`config.mk`:
```
export PLATFORM = ihp-sg13g2
export DESIGN_NAME = kronos_mem_arb
export DESIGN_NICKNAME = d
export VERILOG_FILES = /design/src/rtl/kronos_mem_arb.sv
export SDC_FILE = /design/constraint.sdc
export NUM_CORES = 1
export LEC_CHECK = 0
export BUFFER_PORTS_ARGS = -buffer_cell sg13g2_buf_2
export CORE_AREA = 18 18 138 141
export DETAILED_ROUTE_END_ITERATION = 12
export DIE_AREA = 0 0 156 159
export GPL_TIMING_DRIVEN = 0
export PLACE_DENSITY_LB_ADDON = 0.1
export SLEW_MARGIN = 40
export SYNTH_ARGS = -nofsm -noshare
export SYNTH_HDL_FRONTEND = slang
export SYNTH_SLANG_ARGS = --single-unit
```
`constraint.sdc`:
```
create_clock -name clk -period 2.5 [get_ports clk]
set_clock_uncertainty 0.15 [all_clocks]
set_input_delay 0.5 -clock clk [delete_from_list [all_inputs] [get_ports clk]]
set_output_delay 0.5 -clock clk [all_outputs]
set_load 0.03 [all_outputs]
```
`src/rtl/kronos_mem_arb.sv`:
```
// Arbiter sharing one memory port between the core fetch and load/store ports.
// Data side wins contention until the fetch side has lost STARVE_LIMIT times in a row.
module kronos_mem_arb #(
  parameter int unsigned STARVE_LIMIT = 4
) (
  input  logic        clk,
  input  logic        rstz,
  input  logic [31:0] instr_addr,
  input  logic        instr_req,
  output logic [31:0] instr_data,
  output logic        instr_ack,
  input  logic [31:0] data_addr,
  input  logic [31:0] data_wr_data,
  input  logic [3:0]  data_mask,
  input  logic        data_wr_en,
  input  logic        data_req,
  output logic [31:0] data_rd_data,
  output logic        data_ack,
  output logic [31:0] mem_addr,
  output logic [31:0] mem_wr_data,
  output logic [3:0]  mem_mask,
  output logic        mem_wr_en,
  output logic        mem_req,
  input  logic [31:0] mem_rd_data,
  input  logic        mem_ack
);

  localparam int unsigned CNT_W = (STARVE_LIMIT != 0) ? $clog2(STARVE_LIMIT + 1) : 1;
  localparam logic [CNT_W-1:0] CNT_MAX = CNT_W'(STARVE_LIMIT);
  localparam bit FAIR_EN = (STARVE_LIMIT != 0);

  typedef enum logic [1:0] {IDLE, GNT_I, GNT_D} state_e;

  state_e           state_q, state_d;
  logic [CNT_W-1:0] starve_cnt_q, starve_cnt_d;
  logic [31:0]      mem_addr_q, mem_addr_d;
  logic [31:0]      mem_wr_data_q, mem_wr_data_d;
  logic [3:0]       mem_mask_q, mem_mask_d;
  logic             mem_wr_en_q, mem_wr_en_d;
  logic             force_instr;

  assign force_instr = FAIR_EN && (starve_cnt_q == CNT_MAX);

  // Arbitration and command capture; command fields only change on the IDLE exit edge.
  always_comb begin
    state_d       = state_q;
    starve_cnt_d  = starve_cnt_q;
    mem_addr_d    = mem_addr_q;
    mem_wr_data_d = mem_wr_data_q;
    mem_mask_d    = mem_mask_q;
    mem_wr_en_d   = mem_wr_en_q;
    case (state_q)
      IDLE: begin
        if (data_req && !(instr_req && force_instr)) begin
          state_d       = GNT_D;
          mem_addr_d    = data_addr;
          mem_wr_data_d = data_wr_data;
          mem_mask_d    = data_mask;
          mem_wr_en_d   = data_wr_en;
          if (instr_req && (starve_cnt_q != CNT_MAX)) begin
            starve_cnt_d = starve_cnt_q + CNT_W'(1);
          end
        end else if (instr_req) begin
          state_d       = GNT_I;
          mem_addr_d    = instr_addr;
          mem_wr_data_d = 32'h0;
          mem_mask_d    = 4'hF;
          mem_wr_en_d   = 1'b0;
          starve_cnt_d  = '0;
        end
      end
      GNT_I, GNT_D: begin
        if (mem_ack) state_d = IDLE;
      end
      default: state_d = IDLE;
    endcase
  end

  always_ff @(posedge clk or negedge rstz) begin
    if (!rstz) begin
      state_q       <= IDLE;
      starve_cnt_q  <= '0;
      mem_addr_q    <= '0;
      mem_wr_data_q <= '0;
      mem_mask_q    <= '0;
      mem_wr_en_q   <= 1'b0;
    end else begin
      state_q       <= state_d;
      starve_cnt_q  <= starve_cnt_d;
      mem_addr_q    <= mem_addr_d;
      mem_wr_data_q <= mem_wr_data_d;
      mem_mask_q    <= mem_mask_d;
      mem_wr_en_q   <= mem_wr_en_d;
    end
  end

  // Acks complete in the same cycle as mem_ack; read data is shared by both sides.
  assign mem_req      = (state_q != IDLE);
  assign instr_ack    = (state_q == GNT_I) && mem_ack;
  assign data_ack     = (state_q == GNT_D) && mem_ack;
  assign instr_data   = mem_rd_data;
  assign data_rd_data = mem_rd_data;
  assign mem_addr     = mem_addr_q;
  assign mem_wr_data  = mem_wr_data_q;
  assign mem_mask     = mem_mask_q;
  assign mem_wr_en    = mem_wr_en_q;

endmodule

```
==> reports/results.md, run 1 <==
| Stage | Metric | This run |
|---|---|---|
| run status | Run status | finished, violations left |
| run status | Violated checks | fanout limit |
| clock tree | Clock tree from TritonCTS | done |
| synth | Post-synthesis cell type with the largest combined area | sg13g2_dfrbpq_1 |
| power and ir drop | Portion of total power attributed to combinational logic | 40.9% |
| global route | Initial antenna violation count | 0 |
| cells and area | Layout Nets | 837 |
| die | Count of boundary I/O pins | 274 |
| timing | Sum of negative setup slack | 0 ns |
| clock tree | Maximum level of the CTS H-tree | 4 |
| worst hold path | Min-delay worst type | reg -> reg |
| power and ir drop | Share of total power in sequential cells | 45.0% |
| global route | Number of global-route vias before repair | 3978 |
| routing | Routed wire per std cell | 27.57 um |
| die | Area of the die | 24800 sq um |
| timing | Shortest period the worst path allows | 2.120 ns |
| clock tree | Post-cts sizing count | 0 |
| clock tree | Clock edge transition at the registers on the reported setup and hold paths | 0.03 ns |
| synth | Proportion of netlist area held by the largest area contributor | 54.71% |
| power and ir drop | Total power density per cell area | 603.3 nW/um^2 |
| synth | Avg Inst Size Synth | 16.44 sq um |
| critical path | Critical setup path kind | reg -> out |
| synth | Synth top area cells | sg13g2_dfrbpq_1 (55%), sg13g2_nor2_1 (12%), sg13g2_buf_1 (8.7%) |
| routing | Residual DRC count | 0 |
| die | Height of the chip | 159 um |
| routing | Detailed-routing iteration count for the pre-antenna-repair pass | 5 |
| global route | Maximum number of pins on one net before global-route repair | 17 |
| cells and area | Total inserted antenna cells | 0 |
| placed design | Weighted congestion reported at the end of routability-driven placement | 0.6293 |
| power and ir drop | Sw Ratio | 33.58% |
| critical path | Startpoint of the worst-slack reg-to-reg timing path | starve_cnt_q[0] |
| placed design | HPWL after detailed placement | 16.47 mm |
| timing | Post-route fraction of the period consumed by the critical path | 84.79% |
| cells and area | Post-Layout Inst Area | 9498 sq um |
| die | Number of standard-cell rows in the floorplan | 32 |
| die | N_taps | 0 |
| routing | Vias per cell | 5.245 |
| die | Core outline area | 14460 sq um |
| timing | Setup violators final | 0 |
| critical path | Most used cell, CP | sg13g2_buf_1 |
| global route | Overflow after GRT | 0 |
| routing | DRT Wirelength | 19.39 mm |
| critical path | CP Cell Sequence | nor2_2, inv_2, buf_2, buf_1, buf_1, buf_1, buf_2 |
| die | Die extent in x | 156 um |
| power and ir drop | Proportion of power drawn by the clock network | 14.1% |
| timing | Unrepaired setup endpoints after global routing | false |
| timing | Number of slew-limit violations in the final report | 0 |
| critical path | Startpoint types | register |
| global route | First-pass GRT wire length | 28.87 mm |
| synth | Dominant synthesized flop cell | sg13g2_dfrbpq_1 |
| clock tree | Clock latency reported for the late side of the worst-skew pair | 0.33 ns |
| timing | Max_slew headroom | 90.35% |
| critical path | Required arrival time at the worst endpoint | 1.85 ns |
| synth | Cell Area, Synth | 6626 sq um |
| routing | Antenna violation net count after detailed routing | 0 |
| routing | Via Count | 3687 |
| timing | Max-fanout violation count | 1 |
| critical path | Stage delay of the slowest cell on the critical path | 0.24 ns |
| timing | Hold Violations, Final | 0 |
| clock tree | Max Root-Sink Buffers | 2 |
| routing | Number of violations reported at the end of detailed-routing iteration 0 | 224 |
| clock tree | Clock root cell | sg13g2_buf_4 |
| clock tree | Post-CTS Hold Buffers | 0 |
| power and ir drop | LEAKAGE | 371.1 nW |
| timing | Maximum frequency from static timing analysis | 471.7 MHz |
| placed design | Standard cell area after detailed placement | 9074 sq um |
| timing | Slew at the pin closest to its max-slew limit | 0.2420 ns |
| power and ir drop | Total internal power | 0.003806 W |
| synth | Net count after synthesis | 541 |
| power and ir drop | VDD IR max | 9.739 mV |
| clock tree | Clock buffer count from CTS | 17 |
| critical path | Worst EP arrival | 1.47 ns |
| synth | Register bit total from synthesis | 74 |
| cells and area | Share of final-layout standard cells stronger than drive strength 1 | 38.55% |
| clock tree | Sink Count | 74 |
| power and ir drop | P_sw | 0.001924 W |
| critical path | Endpoint class of the critical path | output port |
| global route | All-layer global routing usage | 10.51% |
| synth | Syn Inst Count | 403 |
| worst hold path | Hold path startpoint | mem_addr[12] |
| synth | Post-synthesis sequential area ratio | 54.71% |
| synth | Number of distinct standard cells referenced by the synthesized netlist | 23 |
| cells and area | Layout area overhead | 43.35% |
| clock tree | Setup Buffers After CTS | 0 |
| flow run | # Max-Cap Violations | 0 |
| cells and area | Fraction of the core area covered by cells at the end of the flow | 65.70% |
| synth | Synth warn | 1 |
| critical path | Launch point of the critical path | state_q[0] |
| critical path | Maximum fanout along the worst path | 8 |
| die | Initial cell density of the core | 45.83% |
| critical path | Library cell contributing the largest single delay on the critical path | sg13g2_dfrbpq_1 |
| placed design | Number of input and output port buffers inserted | 241 |
| cells and area | Number of inserted filler cells in the final layout | 764 |
-- power groups by stage --
stage / clock network [W] / registers [W] / logic [W]
3_3_place_gp: 0 / 0.00258 / 0.00222
4_1_cts: 0.000822 / 0.00258 / 0.00236
6_report: 0.000808 / 0.00258 / 0.00234
5_1_grt: 0.000877 / 0.00262 / 0.00255
3_5_place_dp: 0 / 0.00259 / 0.00236
2_1_floorplan: 0 / 0.00306 / 0.000961
-- per-stage QoR --
step	total power (W)	hold slack, ns	instances	setup WS (ns)
6_report	0.005731	0.1583	703	0.3802
5_1_grt	0.006053	0.1671	703	0.2387
4_1_cts	0.005766	0.1564	703	0.3490
3_5_place_dp	0.004946	0.1439	680	0.5350
3_3_place_gp	0.004801	0.1414	644	0.6823
2_1_floorplan	0.004021	0.1318	403	1.011
-- final timing paths --
path,end,slack (ns),depth (start not counted)
setup reg to reg,mem_wr_data[7],0.86,8
setup / recovery,mem_req,0.38,7
min in group asynchronous,mem_addr[9],0.32,2
hold / removal,mem_addr[12],0.16,2
max in group asynchronous,mem_wr_data[1],1.09,5
hold reg to reg,mem_addr[12],0.16,2
-- area by class of cell --
type | instances | area (sq um) | share of cell area, %
timing repair buffer | 277 | 2448 | 25.77
clock inverter | 6 | 32.66 | 0.3438
multi-input combinational | 230 | 2214 | 23.30
clock buffer | 17 | 391.9 | 4.126
sequential | 74 | 3625 | 38.17
buffer | 90 | 736.6 | 7.755
inverter | 9 | 50.80 | 0.5349
-- logic make-up after synthesis --
logic type | Yosys count | share of synthesized area (%)
AOI/OAI and AO/OA | 77 | 15.03
buffers and inverters | 99 | 11.88
DFF | 74 | 54.71
muxes | 2 | 0.5476
and+or+nand+nor | 151 | 17.83
-- Yosys cell counts (2+ instances only) --
| cell | count |
|---|---|
| sg13g2_o21ai_1 | 5 |
| sg13g2_buf_8 | 4 |
| sg13g2_buf_2 | 6 |
| sg13g2_nor2b_1 | 33 |
| sg13g2_mux2_1 | 2 |
| sg13g2_a21o_1 | 34 |
| sg13g2_a221oi_1 | 32 |
| sg13g2_nand2_1 | 4 |
| sg13g2_nor2_1 | 105 |
| sg13g2_buf_1 | 79 |
| sg13g2_a21oi_1 | 6 |
| sg13g2_dfrbpq_1 | 74 |
| sg13g2_nor3_1 | 2 |
| sg13g2_inv_1 | 8 |
-- metal layers --
layer	up-vias	track usage, %	routed length (um)
Metal1	1940	-	-
Metal2	1677	26.85	10320
Metal3	70	16.24	8598
Metal4	0	0	463
Metal5	-	0	0
-- worst max-delay path: cells and delay by family (launching register included) --
| kind | cells | cell delay [ns] |
|---|---|---|
| and+or+nand+nor | 1 | 0.08 |
| buffers and inverters | 6 | 0.82 |
| DFF | 1 | 0.24 |
-- registers in the layout, indices dropped and copies added, names as in the netlist --
signal        count
starve_cnt_q      3
mem_mask          4
mem_wr_en         1
state_q           2
mem_addr         32
mem_wr_data      32
-- placed cells by master (no fill, tap or decap) --
cell and n:
sg13g2_mux2_1 2, sg13g2_or2_1 1, sg13g2_buf_1 115, sg13g2_and3_1 1, sg13g2_nor4_1 1, sg13g2_dfrbpq_1 74
sg13g2_nand4_1 1, sg13g2_and2_1 1, sg13g2_a21o_1 34, sg13g2_a221oi_1 32, sg13g2_nor2_2 1, sg13g2_inv_2 1
sg13g2_nor3_1 2, sg13g2_buf_2 247, sg13g2_nand2b_1 1, sg13g2_nor2_1 105, sg13g2_nor2b_1 33, sg13g2_buf_8 20
sg13g2_a21oi_1 6, sg13g2_inv_1 14, sg13g2_buf_4 2, sg13g2_nand2_1 4, sg13g2_o21ai_1 5
(Power assumes the default switching activity.)
==> run 2: changes to the inputs <==
--- a/config.mk
+++ b/config.mk
@@ -6,9 +6,9 @@
 export NUM_CORES = 1
 export LEC_CHECK = 0
 export BUFFER_PORTS_ARGS = -buffer_cell sg13g2_buf_2
-export CORE_AREA = 18 18 138 141
+export CORE_AREA = 18 18 142 145
 export DETAILED_ROUTE_END_ITERATION = 12
-export DIE_AREA = 0 0 156 159
+export DIE_AREA = 0 0 160 163
 export GPL_TIMING_DRIVEN = 0
 export PLACE_DENSITY_LB_ADDON = 0.1
 export SLEW_MARGIN = 40
==> constraint.sdc (replaced) <==
create_clock -name clk -period 2.05 [get_ports clk]
set_clock_uncertainty 0.15 [all_clocks]
set_input_delay 0.41 -clock clk [delete_from_list [all_inputs] [get_ports clk]]
set_output_delay 0.41 -clock clk [all_outputs]
set_load 0.03 [all_outputs]
==> run 2 against run 1 <==
Net effect: the flow still finishes with violations (fanout limit); utilization shrank 4.0 points; worst hold slack worse by 0.062 ns; first-iteration DRC count fell by 6.7%; design area about the same; register-to-register slack worse by 0.43 ns; cell count unchanged; largest cell class unchanged; highest routed layer unchanged.
==> reports/results.md, run 2 (synthesized netlist as in run 1, its figures left out) <==
| Stage | Metric | This run |
|---|---|---|
| clock tree | Clock latency reported for the late side of the worst-skew pair | 0.33 ns |
| routing | Vias per cell | 5.154 |
| timing | Sum of negative setup slack | 0 ns |
| placed design | HPWL after detailed placement | 16.29 mm |
| power and ir drop | Portion of total power attributed to combinational logic | 40.8% |
| die | Core outline area | 15390 sq um |
| global route | All-layer global routing usage | 9.845% |
| timing | Setup violators final | 0 |
| critical path | Endpoint class of the critical path | output port |
| timing | Maximum frequency from static timing analysis | 533.6 MHz |
| critical path | Startpoint types | register |
| power and ir drop | P_sw | 0.002334 W |
| routing | Via Count | 3623 |
| routing | Detailed-routing iteration count for the pre-antenna-repair pass | 4 |
| critical path | Launch point of the critical path | state_q[0] |
| placed design | Weighted congestion reported at the end of routability-driven placement | 0.6156 |
| global route | Overflow after GRT | 0 |
| critical path | Flop2flop setup slack | 0.43 ns |
| clock tree | Sink Count | 74 |
| die | Count of boundary I/O pins | 274 |
| global route | Number of global-route vias before repair | 3984 |
| die | Area of the die | 26080 sq um |
| clock tree | Clock edge transition at the registers on the reported setup and hold paths | 0.03 ns |
| critical path | Worst flop-to-flop path endpoint | mem_wr_data[25] |
| cells and area | Number of inserted filler cells in the final layout | 838 |
| die | Die extent in x | 160 um |
| routing | Antenna violation net count after detailed routing | 0 |
| cells and area | Total inserted antenna cells | 0 |
| clock tree | Clock tree from TritonCTS | done |
| power and ir drop | Total power density per cell area | 734.8 nW/um^2 |
| run status | Violated checks | fanout limit |
| timing | Post-route fraction of the period consumed by the critical path | 91.42% |
| power and ir drop | VDD IR max | 10.90 mV |
| die | Height of the chip | 163 um |
| clock tree | Max Root-Sink Buffers | 2 |
| worst hold path | Min-delay worst type | in -> reg |
| clock tree | Maximum level of the CTS H-tree | 4 |
| global route | Initial antenna violation count | 0 |
| critical path | Maximum fanout along the worst path | 8 |
| power and ir drop | Post-layout power | 0.006982 W |
| cells and area | Most frequent cells in the layout | sg13g2_buf_2 (249), sg13g2_buf_1 (113), sg13g2_nor2_1 (105) |
| die | Initial cell density of the core | 43.06% |
| timing | Unrepaired setup endpoints after global routing | false |
| cells and area | Share of final-layout standard cells stronger than drive strength 1 | 38.83% |
| timing | Shortest period the worst path allows | 1.874 ns |
| routing | Routed wire per std cell | 27.26 um |
| critical path | Critical setup path kind | reg -> out |
| cells and area | Layout Nets | 837 |
| cells and area | Register area | 3625 sq um |
| die | Number of standard-cell rows in the floorplan | 33 |
| critical path | Worst EP arrival | 1.31 ns |
| power and ir drop | Share of total power in sequential cells | 45.0% |
| global route | First-pass GRT wire length | 28.49 mm |
| placed design | Number of input and output port buffers inserted | 241 |
| critical path | Last element of the critical path | mem_req |
| power and ir drop | Proportion of power drawn by the clock network | 14.2% |
| timing | Slew at the pin closest to its max-slew limit | 0.2707 ns |
| critical path | Worst R2R Path Depth | 8 |
| cells and area | Leading cell type in the layout, fill and taps excluded | sg13g2_buf_2 |
| run status | Run status | finished, violations left |
| clock tree | Clock buffer count from CTS | 17 |
| power and ir drop | Total internal power | 0.004647 W |
| routing | Residual DRC count | 0 |
| cells and area | Layout area overhead | 43.40% |
| timing | Number of slew-limit violations in the final report | 0 |
| clock tree | Setup Buffers After CTS | 0 |
| critical path | Required arrival time at the worst endpoint | 1.49 ns |
| power and ir drop | LEAKAGE | 429.4 nW |
| cells and area | Area of combinational cells with multiple inputs | 2214 sq um |
| clock tree | Clock root cell | sg13g2_buf_4 |
| timing | Worst hold-check slack | 0.09606 ns |
| global route | Maximum number of pins on one net before global-route repair | 17 |
| timing | Hold Violations, Final | 0 |
| die | N_taps | 0 |
| routing | DRT Wirelength | 19.17 mm |
| timing | Max-fanout violation count | 1 |
| timing | Max_slew headroom | 89.20% |
| routing | Number of violations reported at the end of detailed-routing iteration 0 | 209 |
| flow run | # Max-Cap Violations | 0 |
| power and ir drop | Sw Ratio | 33.43% |
| critical path | Startpoint of the worst-slack reg-to-reg timing path | starve_cnt_q[0] |
run 2: what timing repair did:
action,CTS,global route
hold buffers,0,0
resized for setup,0,2
setup endpoints to repair,0,1
run 2: stage by stage:
step	area (sq um)	setup WS (ns)	utilization, %	cells
final	9502	0.1759	61.75	703
after global routing	9502	0.02922	61.75	703
after CTS	9498	0.01348	61.73	703
after detailed placement	9074	0.1798	58.97	680
after global placement	8813	0.2951	57.27	644
after floorplan	6626	0.7409	-	403
run 2: final cells by class:
class | instances | share of cell area, %
repair buffers | 277 | 25.80
clock inverters | 6 | 0.3437
flip-flops and latches | 74 | 38.15
inverters | 9 | 0.5347
multi-input cells | 230 | 23.30
clock buffers | 17 | 4.124
plain buffers | 90 | 7.753
run 2: worst max-delay path: stages, from the launching register on:
cell and delay (ns):
sg13g2_dfrbpq_1 0.23, sg13g2_nor2_2 0.08, sg13g2_inv_2 0.06, sg13g2_buf_2 0.09, sg13g2_buf_2 0.12, sg13g2_buf_1 0.12, sg13g2_buf_2 0.14, sg13g2_buf_2 0.14
run 2: per-layer routing:
layer   track usage, %  routed length, um
Metal5               0                  0
Metal4          0.3375                362
Metal3           16.02               8824
Metal2           24.09               9979
run 2: worst min path at each step:
stage	start	endpoint	slack, ns	cells past startpoint
after floorplan	starve_cnt_q[1]	starve_cnt_q[1]	0.13	1
after global placement	mem_mask[1]	mem_mask[1]	0.14	2
after detailed placement	mem_mask[3]	mem_mask[3]	0.15	2
after CTS	data_mask[3]	mem_mask[3]	0.09	3
after global routing	data_wr_data[5]	mem_wr_data[5]	0.08	2
final	data_mask[1]	mem_mask[1]	0.1	3
run 2: power by group through the flow:
stage / clock network (W) / registers (W) / logic, W
after global routing: 0.00107 / 0.00320 / 0.00310
after global placement: 0 / 0.00315 / 0.00272
after detailed placement: 0 / 0.00315 / 0.00288
after floorplan: 0 / 0.00373 / 0.00117
final: 0.000992 / 0.00314 / 0.00285
after CTS: 0.00101 / 0.00314 / 0.00288
==> run 3: changes to the inputs <==
--- a/config.mk
+++ b/config.mk
@@ -5,7 +5,7 @@
 export SDC_FILE = /design/constraint.sdc
 export NUM_CORES = 1
 export LEC_CHECK = 0
-export BUFFER_PORTS_ARGS = -buffer_cell sg13g2_buf_2
+export BUFFER_PORTS_ARGS = -buffer_cell sg13g2_buf_1
 export CORE_AREA = 18 18 142 145
 export DETAILED_ROUTE_END_ITERATION = 12
 export DIE_AREA = 0 0 160 163
==> run 3 against run 2 <==
Net effect: the flow still finishes with violations (fanout limit); global-route usage is 0.11 points lower; setup slack worse by 0.011 ns; first-iteration DRC count is 20% lower; highest routed layer is now Metal5; non-clock buffer count stayed put; critical path depth stayed put; count of clock-buffer cells in the layout stayed put; fmax is 0.59% lower; combinational power is 6% lower; sequential power hardly changed; largest cell class unchanged; flip-flop and latch count stayed put; cell count stayed put; largest power group unchanged.
==> reports/results.md, run 3 (synthesized netlist as in run 1, its figures left out) <==
| Stage | Metric | This run |
|---|---|---|
| die | Die extent in x | 160 um |
| die | Number of standard-cell rows in the floorplan | 33 |
| global route | Initial antenna violation count | 0 |
| timing | Setup violators final | 0 |
| placed design | Weighted congestion reported at the end of routability-driven placement | 0.6141 |
| routing | Metal2 Wirelength | 9.805 mm |
| routing | Vias per cell | 5.101 |
| run status | Run status | finished, violations left |
| clock tree | Clock buffer count from CTS | 17 |
| cells and area | Number of inserted filler cells in the final layout | 869 |
| critical path | Flop2flop setup slack | 0.40 ns |
| routing | Antenna violation net count after detailed routing | 0 |
| placed design | Number of input and output port buffers inserted | 241 |
| critical path | Critical setup path kind | reg -> out |
| routing | Metal4 wire length | 320 um |
| critical path | Startpoint of the worst-slack reg-to-reg timing path | starve_cnt_q[0] |
| cells and area | Final non-filler cell total | 703 |
| power and ir drop | LEAKAGE | 442.6 nW |
| power and ir drop | VDD IR max | 8.720 mV |
| placed design | HPWL after detailed placement | 16.08 mm |
| timing | Max_slew headroom | 90.08% |
| placed design | Standard cell area after detailed placement | 8637 sq um |
| clock tree | Maximum level of the CTS H-tree | 4 |
| timing | Maximum frequency from static timing analysis | 530.4 MHz |
| worst hold path | Min-delay worst type | in -> reg |
| critical path | Worst flop-to-flop path endpoint | mem_wr_data[12] |
| timing | Slew at the pin closest to its max-slew limit | 0.2489 ns |
| cells and area | Share of final-layout standard cells stronger than drive strength 1 | 4.694% |
| timing | Hold Violations, Final | 0 |
| timing | Unrepaired setup endpoints after global routing | false |
| clock tree | Sink Count | 74 |
| routing | Detailed-routing iteration count for the pre-antenna-repair pass | 4 |
| routing | Via Count | 3586 |
| timing | Post-route fraction of the period consumed by the critical path | 91.96% |
| routing | Total length of routed Metal3 wires | 8.704 mm |
| critical path | Maximum fanout along the worst path | 8 |
| routing | Number of violations reported at the end of detailed-routing iteration 0 | 168 |
| clock tree | Clock edge transition at the registers on the reported setup and hold paths | 0.03 ns |
| routing | Residual DRC count | 0 |
| die | Core outline area | 15390 sq um |
| cells and area | Layout area overhead | 36.83% |
| global route | First-pass GRT wire length | 27.93 mm |
| clock tree | Clock latency reported for the late side of the worst-skew pair | 0.33 ns |
| critical path | Startpoint types | register |
| timing | Worst hold-check slack | 0.09482 ns |
| cells and area | Most frequent cells in the layout | sg13g2_buf_1 (353), sg13g2_nor2_1 (105), sg13g2_dfrbpq_1 (74) |
| die | Initial cell density of the core | 43.06% |
| critical path | Worst EP arrival | 1.33 ns |
| timing | Max-fanout violation count | 1 |
| cells and area | Layout Nets | 837 |
| die | Area of the die | 26080 sq um |
| critical path | Required arrival time at the worst endpoint | 1.49 ns |
| clock tree | Post-CTS Hold Buffers | 0 |
| worst hold path | Hold path endpoint | mem_mask[3] |
| routing | DRT Wirelength | 18.84 mm |
| clock tree | Max Root-Sink Buffers | 2 |
| critical path | Worst R2R Path Depth | 8 |
| run status | Violated checks | fanout limit |
| placed design | Number of instances in the placed design | 680 |
| worst hold path | Cell count of the worst hold path | 3 |
| clock tree | Clock root cell | sg13g2_buf_4 |
| flow run | # Max-Cap Violations | 0 |
| cells and area | Area of combinational cells with multiple inputs | 2214 sq um |
| cells and area | Register area | 3625 sq um |
| routing | Routed wire per std cell | 26.81 um |
| power and ir drop | Total power density per cell area | 749.2 nW/um^2 |
| timing | Sum of negative setup slack | 0 ns |
| timing | Number of slew-limit violations in the final report | 0 |
| timing | Shortest period the worst path allows | 1.885 ns |
| global route | All-layer global routing usage | 9.734% |
| die | N_taps | 0 |
| cells and area | Leading cell type in the layout, fill and taps excluded | sg13g2_buf_1 |
| clock tree | Clock tree from TritonCTS | done |
| global route | Number of global-route vias before repair | 3896 |
| global route | Maximum number of pins on one net before global-route repair | 17 |
| die | Height of the chip | 163 um |
| cells and area | Total inserted antenna cells | 0 |
| die | Count of boundary I/O pins | 274 |
| global route | Overflow after GRT | 0 |
| critical path | Endpoint class of the critical path | output port |
| cells and area | Post-Layout Inst Area | 9067 sq um |
| worst hold path | Hold path startpoint | data_mask[3] |
-- run 3: cell count changes in the layout (fill, tap and decap cells not counted) --
cell	change
sg13g2_buf_1	+240
sg13g2_buf_2	-240
-- run 3: how the worst max path moves through the flow --
stage,from,end,cells past startpoint
after floorplan,mem_ack,data_ack,2
after global placement,rstz,mem_mask[3],1
after detailed placement,instr_req,mem_wr_data[25],9
after CTS,state_q[0],mem_req,7
after global routing,state_q[0],mem_req,7
final,state_q[0],mem_req,7
-- run 3: worst max-delay path, stage by stage, from the launching register on --
cell	delay (ns)
sg13g2_dfrbpq_1	0.23
sg13g2_nor2_2	0.08
sg13g2_inv_2	0.07
sg13g2_buf_2	0.10
sg13g2_buf_2	0.12
sg13g2_buf_1	0.12
sg13g2_buf_2	0.13
sg13g2_buf_2	0.14
-- run 3: report_power, final --
group	switching, W	internal, W	total, W
registers	0.000213	0.00292	0.00314
clock network	0.000386	0.000596	0.000982
logic	0.00172	0.000959	0.00267
total	0.00232	0.00448	0.00679
-- run 3: timing repair --
item | CTS | global route
endpoints found under the setup margin | 1 | 1
resized for setup | 1 | 2
setup buffers | 0 | 0
hold endpoints to repair | 0 | 0
cloned | 0 | 0
-- run 3: metal layers --
| layer | part of all wire [%] | vias up | track usage, % |
|---|---|---|---|
| Metal5 | 0.074 | - | 0 |
| Metal4 | 1.7 | 2 | 0 |
| Metal3 | 46 | 52 | 16.16 |
| Metal2 | 52 | 1587 | 23.71 |
| Metal1 | - | 1945 | - |
-- run 3: area by class of cell --
cell class                 count  area share, %
buffer                        90          8.125
clock buffer                  17          4.323
clock inverter                 6         0.3602
inverter                       9         0.5603
multi-input combinational    230          24.41
sequential                    74          39.98
timing repair buffer         277          22.23
-- run 3: through the flow --
step                      utilization, %  setup slack [ns]  total power (W)
final                              58.92            0.1647         0.006793
after detailed placement           56.13            0.1450         0.005844
after global routing               58.92           0.04433         0.007172
after global placement             54.43           -0.5870         0.005692
after CTS                          58.90          0.007667         0.006845
after floorplan                        -            0.7409         0.004904
